This design was run with a modified .lib file in place of the original IHP SG13G2 PDK's. Gate delays, capacitances and power were changed (see the excerpt below), so these are not the results of the original IHP SG13G2. The PDK's .lef, .gds and wire RC files are unchanged.

$ cat src/rtl/i2c_result_rx.sv
// i2c_result_rx: receive-only I2C target for the fsmd result stream.
// Oversamples scl/sda on clk, decodes START/address/data/STOP, pulls sda low
// to ACK its own write address and every data byte, and presents each byte
// on rx_data with a one-cycle rx_valid strobe.
module i2c_result_rx #(
   parameter logic [6:0] DEV_ADDR    = 7'h50,
   parameter int         SYNC_STAGES = 2
) (
   input  logic       clk,
   input  logic       rst,
   input  logic       scl,
   input  logic       sda_in,
   output logic       sda_oe,
   output logic [7:0] rx_data,
   output logic       rx_valid,
   output logic       busy,
   output logic       addr_hit
);

   typedef enum logic [2:0] {
      IDLE,
      ADDR,
      ADDR_ACK,
      DATA,
      DATA_ACK,
      IGNORE
   } state_t;

   // Synchroniser chains plus one delay flop per line for edge detection.
   // They reset to 1 so an idle bus does not look like an edge after reset.
   logic [SYNC_STAGES-1:0] scl_sync_q, scl_sync_d;
   logic [SYNC_STAGES-1:0] sda_sync_q, sda_sync_d;
   logic                   scl_dly_q, scl_dly_d;
   logic                   sda_dly_q, sda_dly_d;

   // Protocol state and registered outputs.
   state_t     state_q, state_d;
   logic [3:0] bit_cnt_q, bit_cnt_d;
   logic [7:0] shift_q, shift_d;
   logic [7:0] rx_data_q, rx_data_d;
   logic       rx_valid_q, rx_valid_d;
   logic       busy_q, busy_d;
   logic       addr_hit_q, addr_hit_d;
   logic       sda_oe_q, sda_oe_d;

   // Decoded bus events (all from synchronised copies).
   logic scl_s, sda_s;
   logic scl_rise, scl_fall;
   logic start_det, stop_det;

   // Shift the raw lines into the synchronisers and keep the previous sample.
   always_comb begin
      scl_sync_d = {scl_sync_q[SYNC_STAGES-2:0], scl};
      sda_sync_d = {sda_sync_q[SYNC_STAGES-2:0], sda_in};
      scl_dly_d  = scl_sync_q[SYNC_STAGES-1];
      sda_dly_d  = sda_sync_q[SYNC_STAGES-1];
   end

   // Bus conditions: START/STOP need scl high on both samples so an sda
   // change that coincides with an scl edge is never mistaken for one.
   always_comb begin
      scl_s     = scl_sync_q[SYNC_STAGES-1];
      sda_s     = sda_sync_q[SYNC_STAGES-1];
      scl_rise  = scl_s & ~scl_dly_q;
      scl_fall  = ~scl_s & scl_dly_q;
      start_det = scl_s & scl_dly_q & sda_dly_q & ~sda_s;
      stop_det  = scl_s & scl_dly_q & ~sda_dly_q & sda_s;
   end

   // Next-state logic: STOP beats START, which beats any bit activity.
   always_comb begin
      state_d    = state_q;
      bit_cnt_d  = bit_cnt_q;
      shift_d    = shift_q;
      rx_data_d  = rx_data_q;
      rx_valid_d = 1'b0;
      addr_hit_d = 1'b0;
      busy_d     = busy_q;
      sda_oe_d   = sda_oe_q;

      if (stop_det) begin
         state_d   = IDLE;
         bit_cnt_d = 4'd0;
         sda_oe_d  = 1'b0;
         busy_d    = 1'b0;
      end else if (start_det) begin
         state_d   = ADDR;
         bit_cnt_d = 4'd0;
         shift_d   = 8'h00;
         sda_oe_d  = 1'b0;
         busy_d    = 1'b0;
      end else begin
         case (state_q)
            IDLE: begin
               state_d = IDLE;
            end

            ADDR: begin
               if (scl_rise && (bit_cnt_q < 4'd8)) begin
                  shift_d   = {shift_q[6:0], sda_s};
                  bit_cnt_d = bit_cnt_q + 4'd1;
               end else if (scl_fall && (bit_cnt_q == 4'd8)) begin
                  if ((shift_q[7:1] == DEV_ADDR) && !shift_q[0]) begin
                     state_d    = ADDR_ACK;
                     sda_oe_d   = 1'b1;
                     addr_hit_d = 1'b1;
                     busy_d     = 1'b1;
                  end else begin
                     state_d = IGNORE;
                  end
               end
            end

            ADDR_ACK, DATA_ACK: begin
               // Hold the ACK low across the ninth clock, release on its fall.
               if (scl_fall) begin
                  state_d   = DATA;
                  sda_oe_d  = 1'b0;
                  bit_cnt_d = 4'd0;
               end
            end

            DATA: begin
               if (scl_rise && (bit_cnt_q < 4'd8)) begin
                  shift_d   = {shift_q[6:0], sda_s};
                  bit_cnt_d = bit_cnt_q + 4'd1;
               end else if (scl_fall && (bit_cnt_q == 4'd8)) begin
                  state_d    = DATA_ACK;
                  rx_data_d  = shift_q;
                  rx_valid_d = 1'b1;
                  sda_oe_d   = 1'b1;
               end
            end

            IGNORE: begin
               state_d = IGNORE;
            end

            default: begin
               state_d  = IDLE;
               sda_oe_d = 1'b0;
               busy_d   = 1'b0;
            end
         endcase
      end
   end

   // Register everything; reset releases sda at once and parks the FSM.
   always_ff @(posedge clk or negedge rst) begin
      if (!rst) begin
         scl_sync_q <= {SYNC_STAGES{1'b1}};
         sda_sync_q <= {SYNC_STAGES{1'b1}};
         scl_dly_q  <= 1'b1;
         sda_dly_q  <= 1'b1;
         state_q    <= IDLE;
         bit_cnt_q  <= 4'd0;
         shift_q    <= 8'h00;
         rx_data_q  <= 8'h00;
         rx_valid_q <= 1'b0;
         busy_q     <= 1'b0;
         addr_hit_q <= 1'b0;
         sda_oe_q   <= 1'b0;
      end else begin
         scl_sync_q <= scl_sync_d;
         sda_sync_q <= sda_sync_d;
         scl_dly_q  <= scl_dly_d;
         sda_dly_q  <= sda_dly_d;
         state_q    <= state_d;
         bit_cnt_q  <= bit_cnt_d;
         shift_q    <= shift_d;
         rx_data_q  <= rx_data_d;
         rx_valid_q <= rx_valid_d;
         busy_q     <= busy_d;
         addr_hit_q <= addr_hit_d;
         sda_oe_q   <= sda_oe_d;
      end
   end

   assign sda_oe   = sda_oe_q;
   assign rx_data  = rx_data_q;
   assign rx_valid = rx_valid_q;
   assign busy     = busy_q;
   assign addr_hit = addr_hit_q;

endmodule

$ cat config.mk
export PLATFORM = ihp-sg13g2
export DESIGN_NAME = i2c_result_rx
export DESIGN_NICKNAME = d
export VERILOG_FILES = /design/src/rtl/i2c_result_rx.sv
export SDC_FILE = /design/constraint.sdc
export NUM_CORES = 1
export LEC_CHECK = 0
export ABC_AREA = 1
export ABC_CLOCK_PERIOD_IN_PS = 2700
export BUFFER_PORTS_ARGS = -buffer_cell sg13g2_buf_4
export CAP_MARGIN = 10
export CORE_AREA = 22 22 145 99
export DETAILED_ROUTE_END_ITERATION = 8
export DIE_AREA = 0 0 167 121
export LIB_FILES = /design/modified/sg13g2_stdcell_typ_1p20V_25C.lib
export MAX_ROUTING_LAYER = Metal4
export PLACE_DENSITY = 0.55
export SLEW_MARGIN = 20
export SYNTH_ARGS = -nofsm -noshare
export SYNTH_HDL_FRONTEND = slang
export SYNTH_SLANG_ARGS = --single-unit
$ cat constraint.sdc
create_clock -name clk -period 2.7 [get_ports clk]
set_clock_uncertainty 0.1 [all_clocks]
set_input_delay 0.27 -clock clk [delete_from_list [all_inputs] [get_ports clk]]
set_output_delay 0.27 -clock clk [all_outputs]
set_load 0.005 [all_outputs]
$ cat ihp-sg13g2_excerpts/config.mk
# Some lines of ihp-sg13g2/config.mk
# A value set with ?= is a default, which the design's own settings replace.
export DONT_USE_CELLS += \
sg13g2_lgcp_1 \
sg13g2_sighold \
sg13g2_slgcp_1 \
sg13g2_dfrbp_2
export IO_PLACER_V ?= Metal2
export IO_PLACER_H ?= Metal3
export MIN_ROUTING_LAYER    ?= Metal2
export MAX_ROUTING_LAYER    ?= Metal5
$ cat ihp-sg13g2_excerpts/tech.lef
# Some lines of ihp-sg13g2/lef/sg13g2_tech.lef
LAYER Metal2
  TYPE ROUTING ;
  DIRECTION VERTICAL ;
  PITCH 0.48 ;
  WIDTH 0.20 ;
END Metal2
LAYER Metal3
  TYPE ROUTING ;
  DIRECTION HORIZONTAL ;
  PITCH 0.42 ;
  WIDTH 0.20 ;
END Metal3
LAYER Metal4
  TYPE ROUTING ;
  DIRECTION VERTICAL ;
  PITCH 0.48 ;
  WIDTH 0.20 ;
END Metal4
LAYER Metal5
  TYPE ROUTING ;
  DIRECTION HORIZONTAL ;
  PITCH 0.42 ;
  WIDTH 0.20 ;
END Metal5
# Some lines of ihp-sg13g2/lef/sg13g2_stdcell.lef
SITE CoreSite
  CLASS CORE ;
  SIZE 0.48 BY 3.78 ;
END CoreSite
$ cat ihp-sg13g2_excerpts/setRC.tcl
# Some lines of ihp-sg13g2/setRC.tcl
# Resistance in kohm and capacitance in pF, per um of wire. Final timing uses extracted values instead.
set_layer_rc -layer Metal2 -resistance 2.53519E-03 -capacitance 1.69121E-04
set_layer_rc -layer Metal3 -resistance 1.54329E-03 -capacitance 1.82832E-04
set_layer_rc -layer Metal4 -resistance 6.31424E-04 -capacitance 1.66454E-04
set_layer_rc -layer Metal5 -resistance 6.84051E-04 -capacitance 8.57431E-05
set_wire_rc -signal -resistance 2.07259E-03 -capacitance 1.73072E-04
set_wire_rc -clock -resistance 2.48603E-03 -capacitance 1.44812E-04
$ cat ihp-sg13g2_excerpts/modified/cells.lib
/* modified .lib (not the original values) */
/* An excerpt, not the whole library; the values are the modified ones that the flow read. It holds,
   for a selection of cell families, the type with the most total area after synthesis (run 1). It
   also covers part of the worst setup path after synthesis (run 1). Some of that path's arcs have
   their delay table, with only the index points near the path's slews and loads. Where several
   tables fit an arc's edges, the slowest sets its delay; tables that set no delay on this path are
   left out. Further tables are examples, with their first few index points only. Everything else is
   left out. */
/* /design/modified/sg13g2_stdcell_typ_1p20V_25C.lib (modified) */
library (sg13g2_stdcell_typ_1p20V_25C) {
  delay_model : table_lookup;
  capacitive_load_unit (1,pf);
  leakage_power_unit : "1pW";
  time_unit : "1ns";
  voltage_unit : "1V";
  nom_voltage : 1.2;
  power_lut_template (POWER_7x7ds1) {
    variable_1 : input_transition_time;
    variable_2 : total_output_net_capacitance;
  }
  lu_table_template (TIMING_DELAY_7x7ds1) {
    variable_1 : input_net_transition;
    variable_2 : total_output_net_capacitance;
  }
  power_lut_template (passive_POWER_7x1ds1) {
    variable_1 : input_transition_time;
  }
  cell (sg13g2_a21oi_1) {
    area : 9.072;
    cell_leakage_power : 121.346;
    pin (Y) {
      direction : "output";
      function : "!((A1*A2)+B1)";
      internal_power () {
        related_pin : "B1";
        rise_power (POWER_7x7ds1) {
          index_1 ("0.0186, 0.0966");
          index_2 ("0.001, 0.0234");
          values ( \
            "0.00130082, 0.00156036", \
            "0.00126634, 0.00141601" \
          );
        }
      }
    }
    pin (A1) {
      direction : "input";
      capacitance : 0.00250155;
      rise_capacitance : 0.00247831;
      fall_capacitance : 0.00252479;
    }
    pin (A2) {
      direction : "input";
      capacitance : 0.00253108;
      rise_capacitance : 0.00256953;
      fall_capacitance : 0.00249262;
    }
    pin (B1) {
      direction : "input";
      capacitance : 0.00238898;
      rise_capacitance : 0.0024475;
      fall_capacitance : 0.00233047;
    }
  }
  cell (sg13g2_a21oi_2) {
    area : 14.5152;
    pin (Y) {
      direction : "output";
      function : "!((A1*A2)+B1)";
      timing () {
        related_pin : "B1";
        timing_sense : negative_unate;
        timing_type : combinational;
        when : "(A1 * !A2)";
        cell_rise (TIMING_DELAY_7x7ds1) {
          index_1 ("0.0186, 0.0966");
          index_2 ("0.001, 0.0468");
          values ( \
            "0.0446211, 0.19669", \
            "0.0733203, 0.235802" \
          );
        }
      }
    }
    pin (A1) {
      direction : "input";
      capacitance : 0.00482482;
      rise_capacitance : 0.00477923;
      fall_capacitance : 0.00487041;
    }
    pin (A2) {
      direction : "input";
      capacitance : 0.00504663;
      rise_capacitance : 0.00512223;
      fall_capacitance : 0.00497104;
    }
    pin (B1) {
      direction : "input";
      capacitance : 0.00468129;
      rise_capacitance : 0.00479877;
      fall_capacitance : 0.0045638;
    }
  }
  cell (sg13g2_buf_8) {
    area : 23.5872;
    cell_leakage_power : 865.863;
    pin (X) {
      direction : "output";
      function : "A";
      timing () {
        related_pin : "A";
        timing_sense : positive_unate;
        timing_type : combinational;
        cell_rise (TIMING_DELAY_7x7ds1) {
          index_1 ("0.174, 0.3294, 0.6408");
          index_2 ("0.001, 0.1872");
          values ( \
            "0.197521, 0.324408", \
            "0.256919, 0.391259", \
            "0.338816, 0.489115" \
          );
        }
      }
    }
    pin (A) {
      direction : "input";
      capacitance : 0.00736657;
      rise_capacitance : 0.00748961;
      fall_capacitance : 0.00724354;
    }
  }
  cell (sg13g2_dfrbpq_1) {
    area : 48.9888;
    cell_leakage_power : 1204.82;
    pin (Q) {
      direction : "output";
      function : "IQ";
      timing () {
        related_pin : "CLK";
        timing_sense : non_unate;
        timing_type : rising_edge;
        cell_rise (TIMING_DELAY_7x7ds1) {
          index_1 ("0.0186, 0.0966");
          index_2 ("0.001, 0.0234");
          values ( \
            "0.157875, 0.223772", \
            "0.195822, 0.262299" \
          );
        }
      }
    }
    pin (CLK) {
      direction : "input";
      capacitance : 0.00229883;
      rise_capacitance : 0.00246456;
      fall_capacitance : 0.00210549;
      internal_power () {
        rise_power (passive_POWER_7x1ds1) {
          index_1 ("0.0186, 0.0966");
          values ( \
            "0.00574434, 0.00554346" \
          );
        }
      }
    }
    pin (D) {
      direction : "input";
      capacitance : 0.00117828;
      rise_capacitance : 0.00116991;
      fall_capacitance : 0.00118667;
    }
    pin (RESET_B) {
      direction : "input";
      capacitance : 0.00422193;
      rise_capacitance : 0.00423017;
      fall_capacitance : 0.00421506;
    }
    ff (IQ,IQN) {
      clear : "RESET_B'";
      clocked_on : "CLK";
      next_state : "D";
    }
  }
  cell (sg13g2_inv_1) {
    area : 5.4432;
    cell_leakage_power : 101.435;
    pin (Y) {
      direction : "output";
      function : "!(A)";
    }
    pin (A) {
      direction : "input";
      capacitance : 0.00209324;
      rise_capacitance : 0.00213102;
      fall_capacitance : 0.00205547;
    }
  }
  cell (sg13g2_inv_4) {
    area : 10.8864;
    pin (Y) {
      direction : "output";
      function : "!(A)";
      timing () {
        related_pin : "A";
        timing_sense : negative_unate;
        timing_type : combinational;
        cell_fall (TIMING_DELAY_7x7ds1) {
          index_1 ("0.0186, 0.0966");
          index_2 ("0.001, 0.0936, 0.156");
          values ( \
            "0.023909, 0.106008, 0.157206", \
            "0.047011, 0.172985, 0.228682" \
          );
        }
      }
    }
    pin (A) {
      direction : "input";
      capacitance : 0.0081914;
      rise_capacitance : 0.00833828;
      fall_capacitance : 0.00804445;
    }
  }
  cell (sg13g2_nand2_1) {
    area : 7.2576;
    cell_leakage_power : 179.553;
    pin (Y) {
      direction : "output";
      function : "!(A*B)";
    }
    pin (A) {
      direction : "input";
      capacitance : 0.00294365;
      rise_capacitance : 0.00298619;
      fall_capacitance : 0.0029011;
    }
    pin (B) {
      direction : "input";
      capacitance : 0.00303768;
      rise_capacitance : 0.00315795;
      fall_capacitance : 0.0029174;
    }
  }
  cell (sg13g2_nand4_1) {
    area : 10.8864;
    pin (Y) {
      direction : "output";
      function : "!(A*B*C*D)";
      timing () {
        related_pin : "A";
        timing_sense : negative_unate;
        timing_type : combinational;
        cell_fall (TIMING_DELAY_7x7ds1) {
          index_1 ("0.0186, 0.0966");
          index_2 ("0.001, 0.0234");
          values ( \
            "0.0817133, 0.33778", \
            "0.119096, 0.385386" \
          );
        }
      }
    }
    pin (A) {
      direction : "input";
      capacitance : 0.00292845;
      rise_capacitance : 0.00296052;
      fall_capacitance : 0.00289637;
    }
    pin (B) {
      direction : "input";
      capacitance : 0.00307055;
      rise_capacitance : 0.00316912;
      fall_capacitance : 0.00297196;
    }
    pin (C) {
      direction : "input";
      capacitance : 0.00308965;
      rise_capacitance : 0.00320119;
      fall_capacitance : 0.00297811;
    }
    pin (D) {
      direction : "input";
      capacitance : 0.00305933;
      rise_capacitance : 0.0031837;
      fall_capacitance : 0.00293497;
    }
  }
  cell (sg13g2_nor2_1) {
    area : 7.2576;
    cell_leakage_power : 156.725;
    pin (Y) {
      direction : "output";
      function : "!(A+B)";
      internal_power () {
        related_pin : "B";
        rise_power (POWER_7x7ds1) {
          index_1 ("0.0186, 0.0966, 0.174");
          index_2 ("0.001, 0.0234, 0.039");
          values ( \
            "0.00148145, 0.00175854, 0.0017602", \
            "0.00142613, 0.00159055, 0.00161411", \
            "0.00152832, 0.00157588, 0.00158851" \
          );
        }
      }
    }
    pin (A) {
      direction : "input";
      capacitance : 0.00307109;
      rise_capacitance : 0.0030423;
      fall_capacitance : 0.00309987;
    }
    pin (B) {
      direction : "input";
      capacitance : 0.00294825;
      rise_capacitance : 0.0030227;
      fall_capacitance : 0.00287379;
    }
  }
  cell (sg13g2_nor2_2) {
    area : 10.8864;
    pin (Y) {
      direction : "output";
      function : "!(A+B)";
      timing () {
        related_pin : "B";
        timing_sense : negative_unate;
        timing_type : combinational;
        cell_rise (TIMING_DELAY_7x7ds1) {
          index_1 ("0.0186, 0.0966");
          index_2 ("0.001, 0.0234, 0.039");
          values ( \
            "0.0462807, 0.147983, 0.216013", \
            "0.0768615, 0.198531, 0.268088" \
          );
        }
      }
    }
    pin (A) {
      direction : "input";
      capacitance : 0.00586135;
      rise_capacitance : 0.00581518;
      fall_capacitance : 0.00590753;
    }
    pin (B) {
      direction : "input";
      capacitance : 0.00566036;
      rise_capacitance : 0.00580863;
      fall_capacitance : 0.00551209;
    }
  }
  cell (sg13g2_o21ai_1) {
    area : 9.072;
    cell_leakage_power : 255.813;
    pin (Y) {
      direction : "output";
      function : "!((A1+A2)*B1)";
      timing () {
        related_pin : "A1";
        timing_sense : negative_unate;
        timing_type : combinational;
        cell_rise (TIMING_DELAY_7x7ds1) {
          index_1 ("0.0186, 0.0966");
          index_2 ("0.001, 0.0234, 0.039");
          values ( \
            "0.117641, 0.393584, 0.582532", \
            "0.167813, 0.450616, 0.640063" \
          );
        }
      }
    }
    pin (A1) {
      direction : "input";
      capacitance : 0.00296696;
      rise_capacitance : 0.00304848;
      fall_capacitance : 0.00288545;
    }
    pin (A2) {
      direction : "input";
      capacitance : 0.00293973;
      rise_capacitance : 0.00310424;
      fall_capacitance : 0.00277522;
    }
    pin (B1) {
      direction : "input";
      capacitance : 0.00282447;
      rise_capacitance : 0.00290367;
      fall_capacitance : 0.00274528;
    }
  }
}
The following results are with the modified .lib, not the original.
==> Word-level counts from Yosys, hierarchy flattened <==
Index checks and enable logic that the tools add are counted.
{ "word_totals": {"reg_bits": 33, "input_bits": 4, "output_inout_bits": 12, "elab_cells": 102} }
{ "classes": {"n_addsub": 1, "order_cmp": 1, "n_eq_ne": 16, "mux": 40, "n_bitwise": 14, "n_reduce_logical": 18} }
{ "ops": {"columns": ["op", "n"], "rows": [
  ["2-to-1 mux 3 bit", 8],
  ["2-to-1 mux 8 bit", 3],
  ["inequality test 4 bit, second input constant", 6],
  ["2-to-1 mux 1 bit", 21],
  ["2-to-1 mux 4 bit", 4],
  ["case mux 3 bit (4 select lines)", 1],
  ["AND reduction 5 bit", 2],
  ["case mux 4 bit (2 select lines)", 1],
  ["AND 1 bit", 7],
  ["== test 7 bit, second input constant", 1],
  ["NOT 1 bit", 7],
  ["AND reduction 7 bit", 1],
  ["== test 3 x 2 -> 1 bit, second input constant", 2],
  ["== test 3 bit, second input constant", 2],
  ["inequality test 3 x 1 -> 1 bit, second input constant", 2],
  ["AND reduction 3 bit", 2],
  ["OR reduction 2 bit", 3],
  ["OR reduction 5 bit", 1],
  ["adder 4 x 1 -> 4 bit, second input constant", 1],
  ["== test 4 bit, second input constant", 1],
  ["less-than comparator 4 bit, second input constant", 1],
  ["inequality test 4 x 1 -> 1 bit, second input constant", 1],
  ["case mux 1 bit (4 select lines)", 1],
  ["AND reduction 4 bit", 1],
  ["7 further kinds", 10]
]} }

==> Logic depth before layout (Yosys ltp) <==
Gate-level depths: netlist (run 1).
{ "logic_depth": {"ltp_word": 8, "depth_mapped": 10, "depth_no_buf": 10} }

==> Least setup slack after synthesis (run 1) <==
OpenSTA, ideal clock, no wires.
{ "synth_timing": {"path_kind": "register to register", "startpoint": "register scl_sync_q[1]", "endpoint": "register rx_data_q[2], in the netlist rx_data[2]", "setup_time_ns": 0.123, "arrival_time_ns": 1.155, "required_ns": 2.477, "setup_slack_ns": 1.322, "path_stages_with_launch": 8, "path_buffers": 1, "period_less_slack_ns": 1.378, "cell_sequence": "dfrbpq_1 inv_4 nor2_2 nand4_1 nor2b_2 buf_8 nor2_2 a21oi_2"} }
{ "synth_between": {"elab_chain_cells": 5, "elab_cells_between_ends": 14, "classes_between": "bitwise: 11; reduce/logical: 3"} }
{ "synth_rtl": {"columns": ["item", "line", "rtl"], "rows": [
  ["start, declared", "31", "logic [SYNC_STAGES-1:0] scl_sync_q, scl_sync_d;"],
  ["start signal, assigned", "151", "scl_sync_q <= {SYNC_STAGES{1'b1}};"],
  ["start signal, assigned", "164", "scl_sync_q <= scl_sync_d;"],
  ["AND 1 bit", "66, 67", null],
  ["AND 1 bit (on tied branches) (2 in series)", "66, 67", null],
  ["NOT 1 bit (no line)", null, null],
  ["AND reduction 5 bit (no line) (*)", null, null],
  ["end signal, assigned", "171", "rx_data_q <= rx_data_d;"],
  ["end, declared", "40", "logic [7:0] rx_data_q, rx_data_d;"]
]} }
Every way passes the cells marked *; elsewhere a longest branch is shown, timed or not.
A chain may end at the register's enable or synchronous reset.

==> Final worst setup path (run 1) <==
{ "layout_timing": {"startpoint": "register scl_sync_q[1]", "endpoint": "register rx_data_q[3], in the netlist rx_data[3]"} }
Same word-level chain as after synthesis.

==> Cells and area after synthesis (run 1), for the excerpt's cell types <==
{ "synth_cells_by_type": {"columns": ["cell_type", "n", "total_area_um2"], "rows": [
  ["dfrbpq_1", 33, 1616.6],
  ["nor2_1", 24, 174.2],
  ["a21oi_1", 19, 172.4],
  ["inv_1", 31, 168.7],
  ["nand2_1", 16, 116.1],
  ["o21ai_1", 9, 81.6],
  ["nor2_2", 5, 54.4],
  ["a21oi_2", 2, 29.0],
  ["buf_8", 1, 23.6],
  ["inv_4", 1, 10.9],
  ["nand4_1", 1, 10.9],
  ["other types (9)", 19, 185.0],
  ["total", 161, 2643.5]
]} }

==> Slew, load and delay along the worst setup path after synthesis (run 1) <==
OpenSTA, ideal clock, no wires.
{ "synth_launch": {"path_kind": "register to register", "launch_clock_arrival_ns": 0.0000} }
{ "synth_arcs": {"columns": ["cell_type", "arc", "edge_in_out", "input_slew_ns", "load_pF", "arc_delay_ns"], "rows": [
  ["dfrbpq_1", "CLK to Q", "rise to rise", 0.0000, 0.0126, 0.1827],
  ["inv_4", "A to Y", "rise to fall", 0.0621, 0.0084, 0.0453],
  ["nor2_2", "B to Y", "fall to rise", 0.0295, 0.0060, 0.0737],
  ["nand4_1", "A to Y", "rise to fall", 0.0662, 0.0116, 0.2285],
  ["nor2b_2", "A to Y", "fall to rise", 0.2359, 0.0286, 0.2727],
  ["buf_8", "A to X", "rise to rise", 0.2438, 0.0301, 0.2445],
  ["nor2_2", "B to Y", "rise to fall", 0.0644, 0.0046, 0.0554],
  ["a21oi_2", "B1 to Y", "fall to rise", 0.0379, 0.0012, 0.0523]
]} }
{ "synth_capture": {"arrival_time_ns": 1.1552, "required_ns": 2.4772, "setup_slack_ns": 1.3219} }

The following results are with the modified .lib, not the original.
==> metrics list, run 1 <==
* Outcome: completed
- Cells with a size suffix above 1 make up 20.9% of the layout.
- Counting flops and latches in the post-synthesis netlist gives 33.
* Clk Tree Root Cell: buf_4
* Data arrival time at the worst-slack endpoint: 1.95 ns
- Cells after synthesis: approximately 160
- Length of the first detailed-routing pass in iterations: 4
- Fmax achieved: approximately 0.56 GHz
* Cell chain of the critical path: inv_4 > nor2_2 > nand4_1 > nor2b_2 > buf_1 > nor2_1 > a21oi_1
- After detailed placement, the total cell area comes to roughly 2900 µm².
- The region available for standard cell placement spans 9290 µm².
- Fin. Hold Viols: 0
- After detailed routing, the number of remaining DRC violations is 0.
* Area overhead of the layout relative to synthesis: 18.1%
* Ports placed on the boundary: 16
- Cell leakage power: roughly 0.58 µW
- Along the worst path, the maximum fanout reaches 8.
- The later pin in the worst-skew pair is clocked with a latency of a little under 0.4 ns.
- The critical path is of the reg2reg type.
- Endpoints failing setup: 0
- The max-fanout violation count is 0.
- Library cell contributing the largest single delay on the critical path: nand4_1
- The sequential cells in the finished layout cover a total of 1620 µm².
- Full die area: 20200 µm²
* Final sum of negative setup slack: 0 ns
* Area of combinational cells with multiple inputs: 816 µm²
- Maxcap violations: 0
- At the pin with the least slew margin, the transition time is approximately 0.37 ns.
- Final standard cell count with taps included and fillers excluded: 201
- Dividing the detail-routed via count by the number of cells gives 5.50.
* Well-tap cell count: 0
- Global-route total usage across every layer: 4.60%
- The mapped netlist covers 2640 µm².
- Number of slew-limit violations in the final report: 0
- Wire length of the first global-routing pass: 7060 µm
* Min Tclk post-route: 1.78 ns
* Placement row count: 20
- WHS: 0.0575 ns
- Clock buffers created by TritonCTS: 9
- Filler cell count in the final layout: between 600 and 700
* Initial core utilization: 28.5%
- Warning count from the yosys run: 1
- Setup repair after global routing left no endpoint under its margin.
- Data on the critical path is required at its endpoint by 2.87 ns.
- Routability-driven placement finished with a final weighted congestion of 0.605.
- Across all layers, the routed design uses 1106 vias.
- Dividing total power by cell area gives a power density of slightly below 300 nW/µm².
- Across the VDD grid, the largest voltage drop is 3.39 mV.
* Number of design-rule violations left by the first detailed-router iteration: 31
- Clock tree synthesis found a total of 33 sinks.
- Post-synth cell types: 20
- Net count of the finished layout: 200
- Kind of launch point of the worst setup path: register
- In this run the deepest clock path goes through 2 buffers.
* Count of buffers from port buffering: 15
* Post-synthesis net count: 165
* Worst slew margin relative to its limit: 85.4%
- Cell area after layout: 3120 µm²
- Hold crit path type: in2async
- Entering global routing, the biggest net connects 9 pins.
- For this run the aggregate overflow at the end of global routing stands at 0.
- N_diodes: 0
- Sequential cells were found to cover 61.2% of the synthesized design area.
* Chip Height: 121 µm
- STA classifies the critical path endpoint as a register.
* Max incr delay on CP: 0.35 ns
* Vias in the first global route: between 1000 and 1500
* Clock-pin transition on the worst setup and hold timing paths: around 0.070 ns
- The initial antenna violation count is 0.
* Synthesized area per cell: 16.4 µm²
- Register-to-register setup slack: 0.92 ns
- Clock tree from TritonCTS: done
* Number of levels the H-tree was split into: 3
- Die X-Extent: 167 µm
- Average wire per standard cell: around 21 µm
- Drt total wl: around 4200 µm
- Post-route clock period utilization: about two thirds
- Detailed placement finished with a half-perimeter wire length of about 3200 µm.
- Including well taps, the total number of placed cells is 183.
- Number of nets with antenna violations after detailed routing: 0
## state kept, by name, indices dropped and copies added (netlist names)
name / flops
rx_valid: 1
scl_dly_q: 1
busy: 1
rx_data: 8
addr_hit: 1
sda_sync_q: 2
scl_sync_q: 2
bit_cnt_q: 4
sda_dly_q: 1
shift_q: 8
state_q: 3
sda_oe: 1
## metal layers
metal / global-route usage, % / vias up / wire length, µm
Metal5: - / - / 0
Metal4: 0 / 0 / 5
Metal3: 6.32 / 4 / 2350
Metal2: 6.81 / 494 / 1860
Metal1: - / 608 / -
## repair_timing
action / CTS / global route
setup buffers: 0 / 0
hold buffers: 2 / 0
resized for setup: 0 / 0
hold endpoints to repair: 2 / 0
setup endpoints to repair: 0 / 0
## worst max-delay path: cells and delay by family, from the launching register on
| family | cells | cell delay, ns |
|---|---|---|
| AOI/OAI and AO/OA | 1 | 0.08 |
| buffers and inverters | 2 | 0.39 |
| DFF | 1 | 0.22 |
| and+or+nand+nor | 4 | 0.87 |
## final cells by class
cell class              instances  share of cell area (%)
flip-flops and latches         33                    51.8
multi-input cells              94                    26.1
repair buffers                 25                    9.88
clock buffers                  16                    6.22
inverters                      33                    5.98
## synth_stat cells (all sizes together)
library cell / number / area, µm²
dfrbpq: 33 / 1620
inv: 33 / 187
nor2: 29 / 229
a21oi: 21 / 201
nand2: 17 / 127
o21ai: 9 / 81.6
nor3: 5 / 45.4
nor2b: 4 / 39.9
a22oi: 3 / 32.5
nand2b: 3 / 27.2
a21o: 1 / 12.7
buf: 1 / 23.6
nand3: 1 / 9.07
nand4: 1 / 10.9
## cell families after synthesis
kind of cell | share of synthesized area, %
buffers and inverters | 7.96
DFF | 61.2
AOI/OAI and AO/OA | 12.4
and+or+nand+nor | 18.5
## path summary, 6_finish.rpt
kind,to,from,cells past startpoint
min in group clk,scl_sync_q[1]$_DFF_PN1_,scl_sync_q[0]$_DFF_PN1_,0
setup reg to reg,rx_data[3]$_DFFE_PN0P_,scl_sync_q[1]$_DFF_PN1_,7
hold reg to reg,scl_sync_q[1]$_DFF_PN1_,scl_sync_q[0]$_DFF_PN1_,0
setup / recovery,rx_data[3]$_DFFE_PN0P_,scl_sync_q[1]$_DFF_PN1_,7
max in group asynchronous,rx_data[2]$_DFFE_PN0P_,rst,3
hold / removal,sda_sync_q[0]$_DFF_PN1_,rst,1
## cells in the final DEF (no fill, tap or decap), drive strengths merged
cell type and count:
dlygate4sd3 2, nor2b 4, nand2 17, nor3 5, nand2b 3, buf 39, nand4 1, nand3 1
dfrbpq 33, nor2 29, o21ai 9, a22oi 3, a21oi 21, a21o 1, inv 33
## per-stage QoR
| stage | util [%] | worst slack (ns) | power [µW] |
|---|---|---|---|
| after floorplan | - | 1.32 | 576 |
| after global placement | 31.2 | 0.996 | 650 |
| after detailed placement | 31.2 | 0.914 | 651 |
| after CTS | 33.6 | 0.875 | 923 |
| after global routing | 33.6 | 0.703 | 993 |
| final | 33.6 | 0.917 | 914 |
## where the power goes
part           total, µW  switching [µW]  internal (µW)
registers            438            37.1            401
clock network        265             109            156
logic                210             147           62.8
(Power assumes the default switching activity.)
==> run 2, diff against run 1 <==
--- a/config.mk
+++ b/config.mk
@@ -6,7 +6,7 @@
 export NUM_CORES = 1
 export LEC_CHECK = 0
 export ABC_AREA = 1
-export ABC_CLOCK_PERIOD_IN_PS = 2700
+export ABC_CLOCK_PERIOD_IN_PS = 1620
 export BUFFER_PORTS_ARGS = -buffer_cell sg13g2_buf_4
 export CAP_MARGIN = 10
 export CORE_AREA = 22 22 145 99
@@ -14,7 +14,7 @@
 export DIE_AREA = 0 0 167 121
 export LIB_FILES = /design/modified/sg13g2_stdcell_typ_1p20V_25C.lib
 export MAX_ROUTING_LAYER = Metal4
-export PLACE_DENSITY = 0.55
+export PLACE_DENSITY = 0.57
 export SLEW_MARGIN = 20
 export SYNTH_ARGS = -nofsm -noshare
 export SYNTH_HDL_FRONTEND = slang
==> constraint.sdc (replaced) <==
create_clock -name clk -period 1.62 [get_ports clk]
set_clock_uncertainty 0.1 [all_clocks]
set_input_delay 0.162 -clock clk [delete_from_list [all_inputs] [get_ports clk]]
set_output_delay 0.162 -clock clk [all_outputs]
set_load 0.005 [all_outputs]
The following results are with the modified .lib, not the original.
==> run 2 against run 1 <==
  * Cell area increased by 4.6%
  * Combinational power increased by 79%
  * Utilization increased by 1.5 points
  * Final cell count increased by 7.0%
  * First-iteration DRC count increased by 16%
  * Via count increased by 1.9%
  * Fmax increased by 19%
  * Flip-flop and latch count unchanged
  * Count of clock-buffer cells in the layout unchanged
  * Clock power increased by 68%
  * Non-clock buffer count increased by 14
  * Critical path type unchanged
  * Critical endpoint is now state_q[2]$_DFFE_PN0P_
  * Global-route usage about the same
==> metrics list, run 2 (synthesis results as in run 1) <==
* Data arrival time at the worst-slack endpoint: 1.69 ns (-0.26 ns)
- The clock-pin transition on the worst setup and hold timing paths was 0.07 ns (about the same).
- Number of slew-limit violations in the final report: 0 (unchanged)
- The number of clock sinks was 33 (unchanged).
* Hold Crit Depth: 0
* Post-detailed-placement half-perimeter wirelength: 3110 µm (-1.4%)
- STA classifies the critical path startpoint as a register.
* Register-to-register setup slack: 0.13 ns (-0.79 ns)
- Cells on worst reg2reg path: 10 (+3)
- Fin. Hold Viols: 0 (unchanged)
* Initial core utilization: 28.5% (unchanged)
- Final design utilization: 35.2% (+1.5 points)
- The power after layout is 1550 µW (+70%).
* Cell leakage power: 0.558 µW (-2.9%)
* Worst slew margin relative to its limit: 87.2% (+1.8 points)
- The pin slew with the least headroom to its limit is 0.322 ns (-0.0449 ns).
* Library cell contributing the largest single delay on the critical path: dfrbpq_2
- Sort of element at the end of the critical path: register
* Endpoints failing setup: 0 (unchanged)
- Drt total wl: 4320 µm (+2.7%)
* N_diodes: 0 (unchanged)
- RSZ-0062 raised after global routing: true
* Hold Path Sink: scl_sync_q[1]$_DFF_PN1_
- The final sum of negative setup slack was 0 ns (unchanged).
- The total core area came to 9290 µm² (unchanged).
- Clk Tree Root Cell: buf_4
- Metal4 WL: 44 µm (+780%)
* Cell Area, Placed: 2930 µm² (+1.3%)
- Type of the worst setup path: reg2reg
- Maxcap violations: 0 (unchanged)
- The TritonCTS buffer count is 9 (unchanged).
- Cell chain of the critical path: inv_4 > nor2_2 > nand4_1 > buf_2 > nand2_1 > inv_1 > nor2_2 > nor2b_1 > a21oi_1 > inv_1
- CP required: 1.82 ns (-1.05 ns)
- The number of I/O port buffers came to 15 (unchanged).
- The number of buffers between clock root and the deepest sink was 2 (unchanged).
* Post-route Metal2 wirelength: 2040 µm (+9.9%)
- The worst register-to-register path ends at state_q[2]$_DFFE_PN0P_.
* Metal3 WL: 2240 µm (-4.6%)
- The flow ran to the end, and the final reports show no timing, DRC or antenna violations.
- The number of levels in the clock H-tree came to 3 (unchanged).
* Max incr delay on CP: 0.22 ns (-0.13 ns)
* Vias in the first global route: 1213 (+0.92%)
- The final layout net count is 214 (+7.0%).
- Largest fanout of any net on the critical path: 4 (-4)
* Via Count: 1127 (+1.9%)
- Leading cell type in the layout, fill and taps excluded: dfrbpq_1
* Wire length of the first global-routing pass: 6970 µm (-1.2%)
- Final standard cell count with taps included and fillers excluded: 215 (+7.0%)
- The path class of the tightest hold or removal check is reg2reg.
- In this run the most critical hold path is launched from scl_sync_q[0]$_DFF_PN1_.
* Number of nets with antenna violations after detailed routing: 0 (unchanged)
- The fraction of layout instances using a drive strength above 1 was 23.3% (+2.4 points).
- The detailed-routing iteration count for the pre-antenna-repair pass came to 4 (unchanged).
- The minimum clock period after layout is 1.49 ns (-0.290 ns).
* Pins over their fanout limit: 0 (unchanged)
- The number of placement rows came to 20 (unchanged).
- The maximum ir drop on the vdd rail came to 5.29 mV (+56%).
* Ratio of total power to cell area: 475 nW/µm² (+62%)
- Fmax achieved: 0.669 GHz (+19%)
- Die X-Extent: 167 µm (unchanged)
- The height of the die was 121 µm (unchanged).
- Clock tree from TritonCTS: done
* Initial antenna violation count: 0 (unchanged)
- The post-detailed-route wirelength per cell came to 20.1 µm (-4.0%).
- Full die area: 20200 µm² (unchanged)
- Via density per instance: 5.24 (-4.7%)
- In this run the critical register-to-register path is launched from scl_sync_q[1]$_DFF_PN1_.
* Cell area after layout: 3270 µm² (+4.6%)
- In the layout the commonest cells are 32 x dfrbpq_1, 31 x inv_1, 25 x buf_4.
* Area overhead of the layout relative to synthesis: 23.5%
- The placer congestion estimate was 0.603 (-0.22%).
- Ports placed on the boundary: 16 (unchanged)
- The cell count after placement was 188 (+2.7%).
- Number of remaining DRC errors: 0 (unchanged)
- Number of design-rule violations left by the first detailed-router iteration: 36 (+16%)
- Aggregate global routing overflow: 0 (unchanged)
- Post-route clock period utilization: 92.2% (+26 points)
* Well-tap cell count: 0 (unchanged)
- The overall routing resource usage was 4.55% (-0.042 points).
* Source-to-sink clock delay at the later pin of the worst-skew pair: 0.40 ns (about the same)
- The largest net degree at the start of global routing came to 9 (unchanged).
==> run 2: worst max-delay path by stage <==
stage / start / to / slack, ns / cells past startpoint
2_1_floorplan: scl_sync_q[1]$_DFF_PN1_ / rx_data[2]$_DFFE_PN0P_ / 0.24 / 7
3_3_place_gp: scl_sync_q[1]$_DFF_PN1_ / state_q[2]$_DFFE_PN0P_ / 0.04 / 9
3_5_place_dp: scl_sync_q[1]$_DFF_PN1_ / rx_data[1]$_DFFE_PN0P_ / -0.01 / 7
4_1_cts: scl_sync_q[1]$_DFF_PN1_ / rx_data[1]$_DFFE_PN0P_ / 0.06 / 8
5_1_grt: scl_dly_q$_DFF_PN1_ / state_q[1]$_DFFE_PN0P_ / -0.03 / 10
6_report: scl_sync_q[1]$_DFF_PN1_ / state_q[2]$_DFFE_PN0P_ / 0.13 / 10
==> run 2: where the power goes <==
group | internal, µW | switching [µW]
clock | 260 | 185
sequential | 669 | 62.6
combinational | 121 | 254
total | 1050 | 502
==> run 2: what timing repair did <==
action	4_1_cts	5_1_grt
setup buffers	2	6
pin swaps	0	3
setup endpoints to repair	6	11
gates cloned	0	0
hold buffers	3	0
gates resized for setup	0	8
hold endpoints to repair	3	0
==> run 2: metal layers <==
layer,up-vias,GRT usage [%],part of all wire [%]
Metal1,637,-,-
Metal2,482,6.90,47
Metal3,8,6.15,52
Metal4,0,0,1.0
Metal5,-,-,0
==> run 2: layout make-up <==
class / count / area (µm²)
Fill cell: 617 / 6020
Sequential cell: 33 / 1620
Multi-Input combinational cell: 94 / 836
Timing Repair Buffer: 39 / 430
Clock buffer: 16 / 194
Inverter: 33 / 187
==> run 2: critical path: cells and delay by family (launching register included) <==
family | cells | cell delay, ns
AO/OA/AOI/OAI | 1 | 0.08
buffers and inverters | 4 | 0.39
flip-flops | 1 | 0.22
AND/OR/NAND/NOR | 5 | 0.62
==> run 2: stage by stage <==
| stage | hold WS, ns | worst slack (ns) |
|---|---|---|
| floorplan | 0.0846 | 0.242 |
| global placement | 0.0850 | 0.0446 |
| detailed placement | 0.0853 | -0.0104 |
| CTS | 0.0986 | 0.0580 |
| global route | 0.0957 | -0.0299 |
| finish | 0.0990 | 0.126 |
